[config.mk]
export PLATFORM = asap7
export DESIGN_NAME = debounce_multi
export DESIGN_NICKNAME = d
export VERILOG_FILES = /design/src/rtl/debounce_multi.sv
export SDC_FILE = /design/constraint.sdc
export NUM_CORES = 1
export LEC_CHECK = 0
export ABC_CLOCK_PERIOD_IN_PS = 150
export BUFFER_PORTS_ARGS = -buffer_cell BUFx2_ASAP7_75t_R
export CORE_ASPECT_RATIO = 0.9
export CORE_UTILIZATION = 40
export CORNER = BC
export CTS_CLUSTER_SIZE = 40
export DETAILED_ROUTE_END_ITERATION = 8
export PLACE_DENSITY = 0.74
export REMOVE_ABC_BUFFERS = 1
export SYNTH_ARGS = -nofsm -noshare
export SYNTH_HDL_FRONTEND = slang
export SYNTH_SLANG_ARGS = --single-unit
[constraint.sdc]
# times in ps, capacitances in fF
create_clock -name clk -period 150 [get_ports clk]
set_input_delay 30 -clock clk [delete_from_list [all_inputs] [get_ports clk]]
set_output_delay 30 -clock clk [all_outputs]
set_load 5 [all_outputs]
[src/rtl/debounce_multi.sv]
// debounce_multi: N-channel debouncer producing a debounced level and one-cycle rise/fall pulses.
// Define DEBOUNCE_SYNC_EN to put a 2-flop synchroniser in front of every channel.
module debounce_multi #(
    parameter int N_CH          = 4,
    parameter int STABLE_CYCLES = 3
) (
    input  logic            clk,
    input  logic            reset,
    input  logic [N_CH-1:0] in,
    output logic [N_CH-1:0] level,
    output logic [N_CH-1:0] rise,
    output logic [N_CH-1:0] fall,
    output logic            any_rise
);
    localparam int CNT_W = $clog2(STABLE_CYCLES + 1);
    localparam logic [CNT_W-1:0] LAST = CNT_W'(STABLE_CYCLES - 1);

    logic [N_CH-1:0]  s;
    logic [N_CH-1:0]  done;
    logic [CNT_W-1:0] cnt     [N_CH];
    logic [CNT_W-1:0] cnt_nxt [N_CH];

`ifdef DEBOUNCE_SYNC_EN
    logic [N_CH-1:0] meta, sync;
    always_ff @(posedge clk) begin
        if (reset) begin
            meta <= '0;
            sync <= '0;
        end else begin
            meta <= in;
            sync <= meta;
        end
    end
    assign s = sync;
`else
    assign s = in;
`endif

    // Matching samples cancel progress; the SC-th consecutive differing sample is accepted.
    always_comb begin
        done = '0;
        for (int c = 0; c < N_CH; c++) begin
            done[c]    = (s[c] != level[c]) && (cnt[c] == LAST);
            cnt_nxt[c] = (s[c] != level[c] && !done[c]) ? cnt[c] + 1'b1 : '0;
        end
    end

    always_ff @(posedge clk) begin
        if (reset) begin
            level    <= '0;
            rise     <= '0;
            fall     <= '0;
            any_rise <= 1'b0;
            cnt      <= '{default: '0};
        end else begin
            level    <= level ^ done;
            rise     <= done & s;
            fall     <= done & ~s;
            any_rise <= |(done & s);
            cnt      <= cnt_nxt;
        end
    end
endmodule

After elaboration in Yosys (flattened, before gate mapping)
Cells that the tools add are included.
{ "totals": {"ff_bits": 21, "in_bits": 6, "wordCells": 45} }
{ "op_classes": {"n_addsub": 4, "n_eq_ne": 8, "bitwise": 8, "n_reduce_logical": 17} }
{ "ops": {"columns": ["cell", "n"], "rows": [
  ["$add 2x1->2 const B", 4],
  ["$and 4x4->4", 2],
  ["$eq 2x2->1 const B", 4],
  ["$logic_and 1x1->1", 8],
  ["$reduce_or 2->1", 4],
  ["$logic_not 1->1", 4],
  ["$ne 1x1->1", 4],
  ["$not 1->1", 4],
  ["$not 4->4", 1],
  ["$reduce_or 4->1", 1],
  ["$xor 4x4->4", 1]
]} }

Longest topological paths before layout
Gate-level depths: netlist of the first run.
{ "logic_depth": {"depth_word": 6, "depth_mapped": 4, "mapped_depth_nobuf": 4} }

Worst setup path after synthesis of the first run
No wires, ideal clock.
{ "synth_timing": {"path_type": "reg-to-reg", "from": "register cnt[7] (netlist bit)", "to": "register any_rise", "arrival_time_ps": 103.5, "required_time_ps": 135.1, "setup_slack_ps": 31.6, "path_stages_with_launch": 5, "path_buffers": 0, "path_cell_list": "DFFHQNx1 -> INVx2 -> AND4x2 -> OR4x1 -> AND2x4"} }
{ "synth_between": {"elab_chain_len": 4} }
{ "synth_rtl": {"columns": ["element", "line", "source"], "rows": [
  ["start: declaration", "20", "logic [CNT_W-1:0] cnt [N_CH];"],
  ["start signal: assignment", "60", "cnt <= cnt_nxt;"],
  ["$eq 2x2->1", "43", "done[c] = (s[c] != level[c]) && (cnt[c] == LAST);"],
  ["$logic_and 1x1->1", "43", null],
  ["$and 4x4->4", "59", "any_rise <= |(done & s);"],
  ["$reduce_or 4->1", "59", null],
  ["end signal: assignment", "59", null],
  ["end: declaration", "13", "output logic any_rise"]
]} }
No other way between the ends.
A chain may end at the register's enable or synchronous reset.

Worst setup path after layout of the first run
{ "layout_timing": {"from": "register level[1]", "to": "output port level[1]"} }
{ "layout_lines": {"columns": ["element", "line", "source"], "rows": [
  ["start: declaration", "10", "output logic [N_CH-1:0] level,"],
  ["start signal: assignment", "56", "level <= level ^ done;"]
]} }
No word-level cell between the ends.

==> results of run 1 <==
-- cells by family after synthesis --
family          Yosys count
buf+inv                  27
simple gates             26
flops                    21
compound gates            8
xor+xnor                  4
-- critical path: stages (launching register included) --
cell and delay, ps:
DFFHQNx1 51, INVx2 10, BUFx2 20
-- worst paths after layout --
path,cells after the start,slack [ps],startpoint,endpoint
setup / recovery,2,4,level[1],level[1]
hold / removal,2,12,in[2],rise[2]
setup reg to reg,3,27,level[3],cnt[0]
hold reg to reg,1,44,cnt[5],cnt[4]
-- cells in the final DEF (no fill, tap or decap), drive strengths merged --
cell type / synthesis / routed
BUF: 1 / 26
INV: 26 / 26
DFFHQN: 21 / 21
AND4: 12 / 12
OR4: 5 / 5
NAND2: 4 / 4
XNOR2: 4 / 4
AO21: 4 / 4
OA211: 4 / 4
AND5: 3 / 3
AND2: 2 / 2
-- registers in the layout, summed over array words and instances, names as in the netlist --
name	cells
level	4
fall	4
cnt	8
any_rise	1
rise	4
-- stage by stage --
stage / total power [mW] / utilization, % / instances
after floorplan: 0.265 / - / 85
after global placement: 0.275 / 50.9 / 139
after detailed placement: 0.276 / 50.9 / 139
after CTS: 0.367 / 52.0 / 143
after global routing: 0.379 / 53.3 / 147
final: 0.369 / 53.3 / 147
-- cells in the mapped netlist --
cell type / n / area, µm²
AND2x4: 1 / 0.146
OR4x1: 5 / 0.510
AND4x2: 9 / 1.05
AND5x1: 3 / 0.350
INVx1: 17 / 0.744
XNOR2x2: 4 / 0.642
INVx3: 1 / 0.0729
INVx2: 8 / 0.467
BUFx3: 1 / 0.0875
AND2x2: 1 / 0.0875
NAND2x1: 4 / 0.350
AO21x1: 4 / 0.350
OA211x2: 4 / 0.467
DFFHQNx1: 21 / 6.12
AND4x1: 3 / 0.306
-- layer usage --
metal / global-route usage, % / vias up / part of all wire, %
M4: 2.65 / 11 / 9.8
M5: 1.25 / 0 / 4.0
M7: 0 / - / 0
M2: 8.73 / 400 / 43
M1: - / 335 / -
M6: 0 / 0 / 0
M3: 7.20 / 40 / 43
-- power breakdown --
part / switching (mW) / total, mW / internal [mW]
sequential: 0.00913 / 0.228 / 0.219
clock: 0.0628 / 0.0985 / 0.0358
combinational: 0.0203 / 0.0422 / 0.0219
-- repair_timing --
| item | 4_1_cts | 5_1_grt |
|---|---|---|
| endpoints found under the setup margin | 0 | 2 |
| resized for setup | 0 | 2 |
| setup buffers | 0 | 4 |
-- layout make-up --
type	count	area share, %
timing repair buffer	22	11.3
tap	36	7.14
inverter	26	8.73
multi-input combinational	38	29.0
sequential	21	41.9
clock buffer	4	1.98
==> results.sh, run 1 <==
export IMPL_cts_htree_levels=1
export IMPL_cts_tree="done"
export IMPL_place_congestion=0.460
export IMPL_via_per_inst=5.35
export IMPL_drive_above_1_share_pct=50.5
export IMPL_area_growth_pct=25.1
export IMPL_syn_avg_cell_area_um2=0.137
export IMPL_cts_buffers=3
export IMPL_ant_nets=0
export IMPL_ys_ff_latch=21
export IMPL_grt_pass1_vias=738
export IMPL_worst_slack_ps=3.61
export IMPL_drc=0
export IMPL_io_buffers=18
export IMPL_worstMarginPinSlew_ps=39.0
export IMPL_multi_input_comb_area_um2=4.26
export IMPL_place_hpwl_um=127
export IMPL_ios=19
export IMPL_power_density_nw_per_um2=25100
export IMPL_grt_max_degree=18
export IMPL_cts_buffer_depth=2
export IMPL_initialDrtViolationCount=17
export IMPL_wl_um=174
export IMPL_vias=786
export IMPL_path_clk_slew_ps=26
export IMPL_hold_viol_final=0
export IMPL_ff_latch_area_um2=6.15
export IMPL_clock_latency_ps=35
export IMPL_synth_distinct_cells=15
export IMPL_grt_overflow=0
export IMPL_cts_root_buf="BUFx2"
export IMPL_synth_compound_area_share_pct=6.95
export IMPL_wl_m3_um=74
export IMPL_max_freq_ghz=6.83
export IMPL_wl_per_cell_um=1.18
export IMPL_cp_end_kind="primary output"
export IMPL_fill_cells=137
export IMPL_seq_area_frac_synth_pct=52.1
export IMPL_pre_cts_ws_ps=28.5
export IMPL_drtPass1Iterations=2
export IMPL_synth_area_um2=11.8
export IMPL_place_area_um2=14.0
export IMPL_grt_pass1_wl_um=287
export IMPL_syn_inst=86
export IMPL_slew_headroom_pct=87.8
export IMPL_peakVddDrop_mv=8.67
export IMPL_hold_class="in -> reg"
export IMPL_cts_hold_buf=0
export IMPL_min_period_ps=146
export IMPL_min_period_over_period_pct=97.6
export IMPL_final_nets=118
export IMPL_wl_m2_um=74
export IMPL_synth_xor_xnor_area_share_pct=5.46
export IMPL_die_area_um2=55.1
export IMPL_n_antenna_cell=0
export IMPL_synth_comb_area_leader="simple AND/OR/NAND/NOR gates"
export IMPL_maxCapViolCount=0
export IMPL_synthSimpleGateAreaFrac_pct=23.8
export IMPL_rsz0062_at_grt="no"
export IMPL_grt_use_total_pct=4.01
export IMPL_cp_max_fo=5
export IMPL_fin_skew_ps=3.23
export IMPL_stdcell_area_um2=14.7
export IMPL_setup_tns_ps=0
export IMPL_slew_viol_final=0
export IMPL_fp_dieW_um=7.71
export IMPL_synth_warnings=1
export IMPL_worst_setup_path_type="reg -> out"
export IMPL_cp_required_ps=120
export IMPL_hold_ws_ps=11.5
export IMPL_finalSetupViolations=0
export IMPL_synth_fa_ha_area_share_pct=0
export IMPL_placementRows=18
export IMPL_worstPathArrival_ps=116
export IMPL_start_kind="flop"
export IMPL_status="completed"
export IMPL_leakagePower_nw=9.48
export IMPL_cts_sinks=21
export IMPL_core_um2=27.6
export IMPL_die_h_um=7.14
export IMPL_start_util_pct=42.6
export IMPL_wl_m4_um=17
Power figures use the tool's default switching activity.
==> run 2, diff against run 1 <==
--- a/config.mk
+++ b/config.mk
@@ -8,12 +8,13 @@
 export ABC_CLOCK_PERIOD_IN_PS = 150
 export BUFFER_PORTS_ARGS = -buffer_cell BUFx2_ASAP7_75t_R
 export CORE_ASPECT_RATIO = 0.9
-export CORE_UTILIZATION = 40
+export CORE_UTILIZATION = 52
 export CORNER = BC
 export CTS_CLUSTER_SIZE = 40
 export DETAILED_ROUTE_END_ITERATION = 8
-export PLACE_DENSITY = 0.74
+export PLACE_DENSITY = 0.88
 export REMOVE_ABC_BUFFERS = 1
+export SKIP_LAST_GASP = 1
 export SYNTH_ARGS = -nofsm -noshare
 export SYNTH_HDL_FRONTEND = slang
 export SYNTH_SLANG_ARGS = --single-unit
==> run 2 against run 1 <==
- register-to-register slack hardly changed
- total power about the same
- combinational power fell by 5%
- cell area fell by 2.4%
- first-iteration DRC count up 47%
- setup slack lost 0.60 ps
- fmax decreased by 0.41%
- global-route usage increased by 1.0 points
- die area shrank 17%
- non-clock buffer count down 3
==> results.sh, run 2 (synthesis results as in run 1) <==
export IMPL_grt_overflow=0
export IMPL_drc=0
export IMPL_min_period_over_period_pct=98.0
export IMPL_place_congestion=0.464
export IMPL_die_h_um=6.51
export IMPL_drive_above_1_share_pct=50.0
export IMPL_final_nets=115
export IMPL_worstPathArrival_ps=117
export IMPL_maxCapViolCount=0
export IMPL_worst_setup_path_type="reg -> out"
export IMPL_hold_viol_final=0
export IMPL_cts_hold_buf=0
export IMPL_start_kind="flop"
export IMPL_grt_pass1_wl_um=297
export IMPL_cts_buffer_depth=2
export IMPL_final_common_cell="BUFx2"
export IMPL_wl_m2_um=65
export IMPL_slew_headroom_pct=88.1
export IMPL_fill_cells=116
export IMPL_hold_ws_ps=11.2
export IMPL_wl_per_cell_um=1.24
export IMPL_grt_pass1_vias=778
export IMPL_cts_sinks=21
export IMPL_most_common_layout_cells="BUFx2 (21), DFFHQNx1 (18), INVx1 (17), AND4x2 (9), INVx2 (8)"
export IMPL_ant_nets=0
export IMPL_cp_max_fo=5
export IMPL_power_density_nw_per_um2=25700
export IMPL_place_hpwl_um=130
export IMPL_die_area_um2=45.6
export IMPL_fin_total_pwr_mw=0.369
export IMPL_core_um2=21.5
export IMPL_cts_htree_levels=1
export IMPL_worstMarginPinSlew_ps=38.0
export IMPL_placementRows=16
export IMPL_clock_latency_ps=35
export IMPL_worst_slack_ps=3.01
export IMPL_initialDrtViolationCount=25
export IMPL_cp_end_kind="primary output"
export IMPL_rsz0062_at_grt="yes"
export IMPL_max_freq_ghz=6.80
export IMPL_drtPass1Iterations=2
export IMPL_wl_m4_um=13
export IMPL_fp_dieW_um=7.01
export IMPL_peakVddDrop_mv=8.81
export IMPL_start_util_pct=54.8
export IMPL_largest_register="cnt"
export IMPL_grt_use_total_pct=5.03
export IMPL_cp_required_ps=120
export IMPL_dp_cells=135
export IMPL_leakagePower_nw=9.12
export IMPL_hold_class="in -> reg"
export IMPL_setup_tns_ps=0
export IMPL_slew_viol_final=0
export IMPL_pre_cts_ws_ps=27.6
export IMPL_io_buffers=18
export IMPL_cts_tree="done"
export IMPL_cts_root_buf="BUFx2"
export IMPL_wl_m3_um=88
export IMPL_status="completed"
export IMPL_cts_buffers=3
export IMPL_via_per_inst=5.54
export IMPL_area_growth_pct=22.1
export IMPL_ios=19
export IMPL_min_period_ps=147
export IMPL_path_clk_slew_ps=25
export IMPL_largest_reg_flops=8
export IMPL_finalSetupViolations=0
export IMPL_n_antenna_cell=0
export IMPL_vias=775
export IMPL_wl_um=173
export IMPL_final_cell_count_no_fill=140
export IMPL_fin_skew_ps=2.89
export IMPL_grt_max_degree=18
-- run 2: changes by cell type in the layout (fill, tap and decap cells not counted), sizes merged --
cell / before / now
BUF: 26 / 23
-- run 2: layout make-up --
type | count | area, µm² | share of cell area, %
Clock buffer | 4 | 0.292 | 2.03
Inverter | 26 | 1.28 | 8.94
Multi-Input combinational cell | 38 | 4.26 | 29.7
Sequential cell | 21 | 6.17 | 43.0
Tap cell | 32 | 0.933 | 6.50
Timing Repair Buffer | 19 | 1.41 | 9.86
-- run 2: path summary, 6_finish.rpt --
path	from	end	slack, ps	cells after the start
worst max-delay path	level[2]	level[2]	3	2
worst min register to register	cnt[5]	cnt[4]	44	1
worst max register to register	level[1]	cnt[5]	27	3
worst min-delay path	in[0]	fall[0]	11	3
-- run 2: critical path: stages, from the launching register on --
cell and delay, ps:
DFFHQNx2 53, INVx2 9, BUFx2 20
-- run 2: layer usage --
metal  share of wire (%)  up-vias  GRT usage [%]
M1                     -      329              -
M2                    38      399           9.90
M3                    51       35           9.96
M4                   7.5       12           3.09
M5                   2.9        0           1.80
M6                     0        0              0
M7                     0        -              0
-- run 2: stage by stage --
stage | utilization (%) | area (µm²)
floorplan | - | 11.7
global placement | 64.8 | 13.9
detailed placement | 64.8 | 13.9
CTS | 66.2 | 14.2
global route | 66.8 | 14.3
finish | 66.8 | 14.3
-- run 2: power by group --
group / leakage, nW / internal [mW] / total, mW / switching [mW]
clock: 0.174 / 0.0358 / 0.100 / 0.0645
sequential: 3.58 / 0.219 / 0.229 / 0.00922
combinational: 5.37 / 0.0208 / 0.0403 / 0.0196
-- run 2: repair_timing --
item / 4_1_cts / 5_1_grt
resized for setup: 0 / 4
setup buffers: 0 / 1
setup endpoints to repair: 0 / 3
==> run 3, diff against run 2 <==
--- a/config.mk
+++ b/config.mk
@@ -7,12 +7,11 @@
 export LEC_CHECK = 0
 export ABC_CLOCK_PERIOD_IN_PS = 150
 export BUFFER_PORTS_ARGS = -buffer_cell BUFx2_ASAP7_75t_R
-export CORE_ASPECT_RATIO = 0.9
 export CORE_UTILIZATION = 52
 export CORNER = BC
 export CTS_CLUSTER_SIZE = 40
 export DETAILED_ROUTE_END_ITERATION = 8
-export PLACE_DENSITY = 0.88
+export PLACE_DENSITY_LB_ADDON = 0.2
 export REMOVE_ABC_BUFFERS = 1
 export SKIP_LAST_GASP = 1
 export SYNTH_ARGS = -nofsm -noshare
==> run 3 against run 2 <==
- fmax grew 1.7%
- wire length is 1.7% higher
- setup slack better by 2.5 ps
- via count rose by 0.90%
- count of clock-buffer cells in the layout is the same
- global-route usage rose by 0.30 points
- total power rose by 0.83%
- combinational power rose by 8.4%
- clock power is essentially flat
- critical endpoint is now level[3]
- largest cell class unchanged
==> results.sh, run 3 (synthesis results as in run 1) <==
export IMPL_worstMarginPinSlew_ps=38.9
export IMPL_ios=19
export IMPL_die_area_um2=45.6
export IMPL_place_hpwl_um=134
export IMPL_max_freq_ghz=6.92
export IMPL_grt_pass1_vias=776
export IMPL_cts_buffer_depth=2
export IMPL_slew_viol_final=0
export IMPL_n_antenna_cell=0
export IMPL_final_nets=121
export IMPL_io_buffers=18
export IMPL_multi_input_comb_area_um2=4.26
export IMPL_hold_class="in -> reg"
export IMPL_largest_reg_flops=8
export IMPL_maxCapViolCount=0
export IMPL_start_kind="flop"
export IMPL_wl_per_cell_um=1.19
export IMPL_ff_latch_area_um2=6.17
export IMPL_finalSetupViolations=0
export IMPL_cp_end_kind="primary output"
export IMPL_cp_max_fo=4
export IMPL_min_period_ps=145
export IMPL_cts_hold_buf=0
export IMPL_min_period_over_period_pct=96.3
export IMPL_most_common_layout_cells="BUFx2 (22), DFFHQNx1 (18), INVx1 (17), AND4x2 (9), INVx2 (8)"
export IMPL_clock_latency_ps=35
export IMPL_via_per_inst=5.28
export IMPL_area_growth_pct=26.9
export IMPL_fill_cells=122
export IMPL_drtPass1Iterations=3
export IMPL_placementRows=17
export IMPL_grt_overflow=0
export IMPL_cts_buffers=3
export IMPL_wl_um=176
export IMPL_die_h_um=6.75
export IMPL_drive_above_1_share_pct=52.6
export IMPL_path_clk_slew_ps=26
export IMPL_cts_sinks=21
export IMPL_drc=0
export IMPL_peakVddDrop_mv=7.23
export IMPL_vias=782
export IMPL_hold_viol_final=0
export IMPL_slew_headroom_pct=87.9
export IMPL_setup_tns_ps=0
export IMPL_largest_register="cnt"
export IMPL_place_congestion=0.475
export IMPL_pre_cts_ws_ps=28.8
export IMPL_fin_total_pwr_mw=0.372
export IMPL_leakagePower_nw=9.97
export IMPL_power_density_nw_per_um2=25000
export IMPL_grt_pass1_wl_um=293
export IMPL_core_um2=21.6
export IMPL_hold_ws_ps=10.1
export IMPL_utilization_pct=69.2
export IMPL_grt_max_degree=18
export IMPL_cts_htree_levels=1
export IMPL_fp_dieW_um=6.75
export IMPL_cts_tree="done"
export IMPL_cp_required_ps=120
export IMPL_worstPathArrival_ps=115
export IMPL_initialDrtViolationCount=13
export IMPL_rsz0062_at_grt="no"
export IMPL_worst_setup_path_type="reg -> out"
export IMPL_ant_nets=0
export IMPL_cts_root_buf="BUFx2"
export IMPL_grt_use_total_pct=5.33
export IMPL_start_util_pct=54.5
export IMPL_final_common_cell="BUFx2"
export IMPL_status="completed"
export IMPL_worst_slack_ps=5.48
export IMPL_fin_skew_ps=2.85
-- run 3: changes by cell type in the layout (fill, tap and decap cells not counted) --
cell   delta
BUFx3     +5
BUFx2     +1
-- run 3: path summary, 6_finish.rpt --
| kind | start | endpoint | slack, ps | cells past startpoint |
|---|---|---|---|---|
| hold reg to reg | cnt[3] | cnt[2] | 43 | 1 |
| hold / removal | in[0] | fall[0] | 10 | 3 |
| setup reg to reg | level[0] | any_rise | 27 | 4 |
| setup / recovery | level[3] | level[3] | 5 | 2 |
-- run 3: area by class of cell --
type | count | share of cell area, %
Sequential cell | 21 | 41.3
Multi-Input combinational cell | 38 | 28.5
Timing Repair Buffer | 25 | 12.9
Inverter | 26 | 8.60
Tap cell | 34 | 6.65
Clock buffer | 4 | 1.96
-- run 3: metrics by stage --
stage	instances	instance area (µm²)
CTS	141	14.3
finish	148	14.9
floorplan	85	11.7
detailed placement	137	14.0
global route	148	14.9
global placement	137	14.0
-- run 3: worst max-delay path: stages (launching register included) --
cell and delay, ps:
DFFHQNx2 51, INVx2 9, BUFx2 20
-- run 3: timing repair --
item                       4_1_cts  5_1_grt
setup endpoints to repair        0        4
setup buffers                    0        7
resized for setup                0        3
-- run 3: routing by layer --
layer	up-vias	track usage, %	wire length, µm	share of wire (%)
M3	36	10.8	88	50
M5	0	3.55	11	6.3
M1	341	-	-	-
M4	15	2.31	16	9.1
M6	0	0	0	0
M2	390	9.65	60	34
M7	-	0	0	0
-- run 3: report_power, final --
part           internal [mW]  switching (mW)  total [mW]  leakage (nW)
sequential             0.219         0.00879       0.228          3.58
clock                 0.0358          0.0646       0.100         0.174
combinational         0.0231          0.0206      0.0437          6.21
total                  0.278          0.0940       0.372          9.97
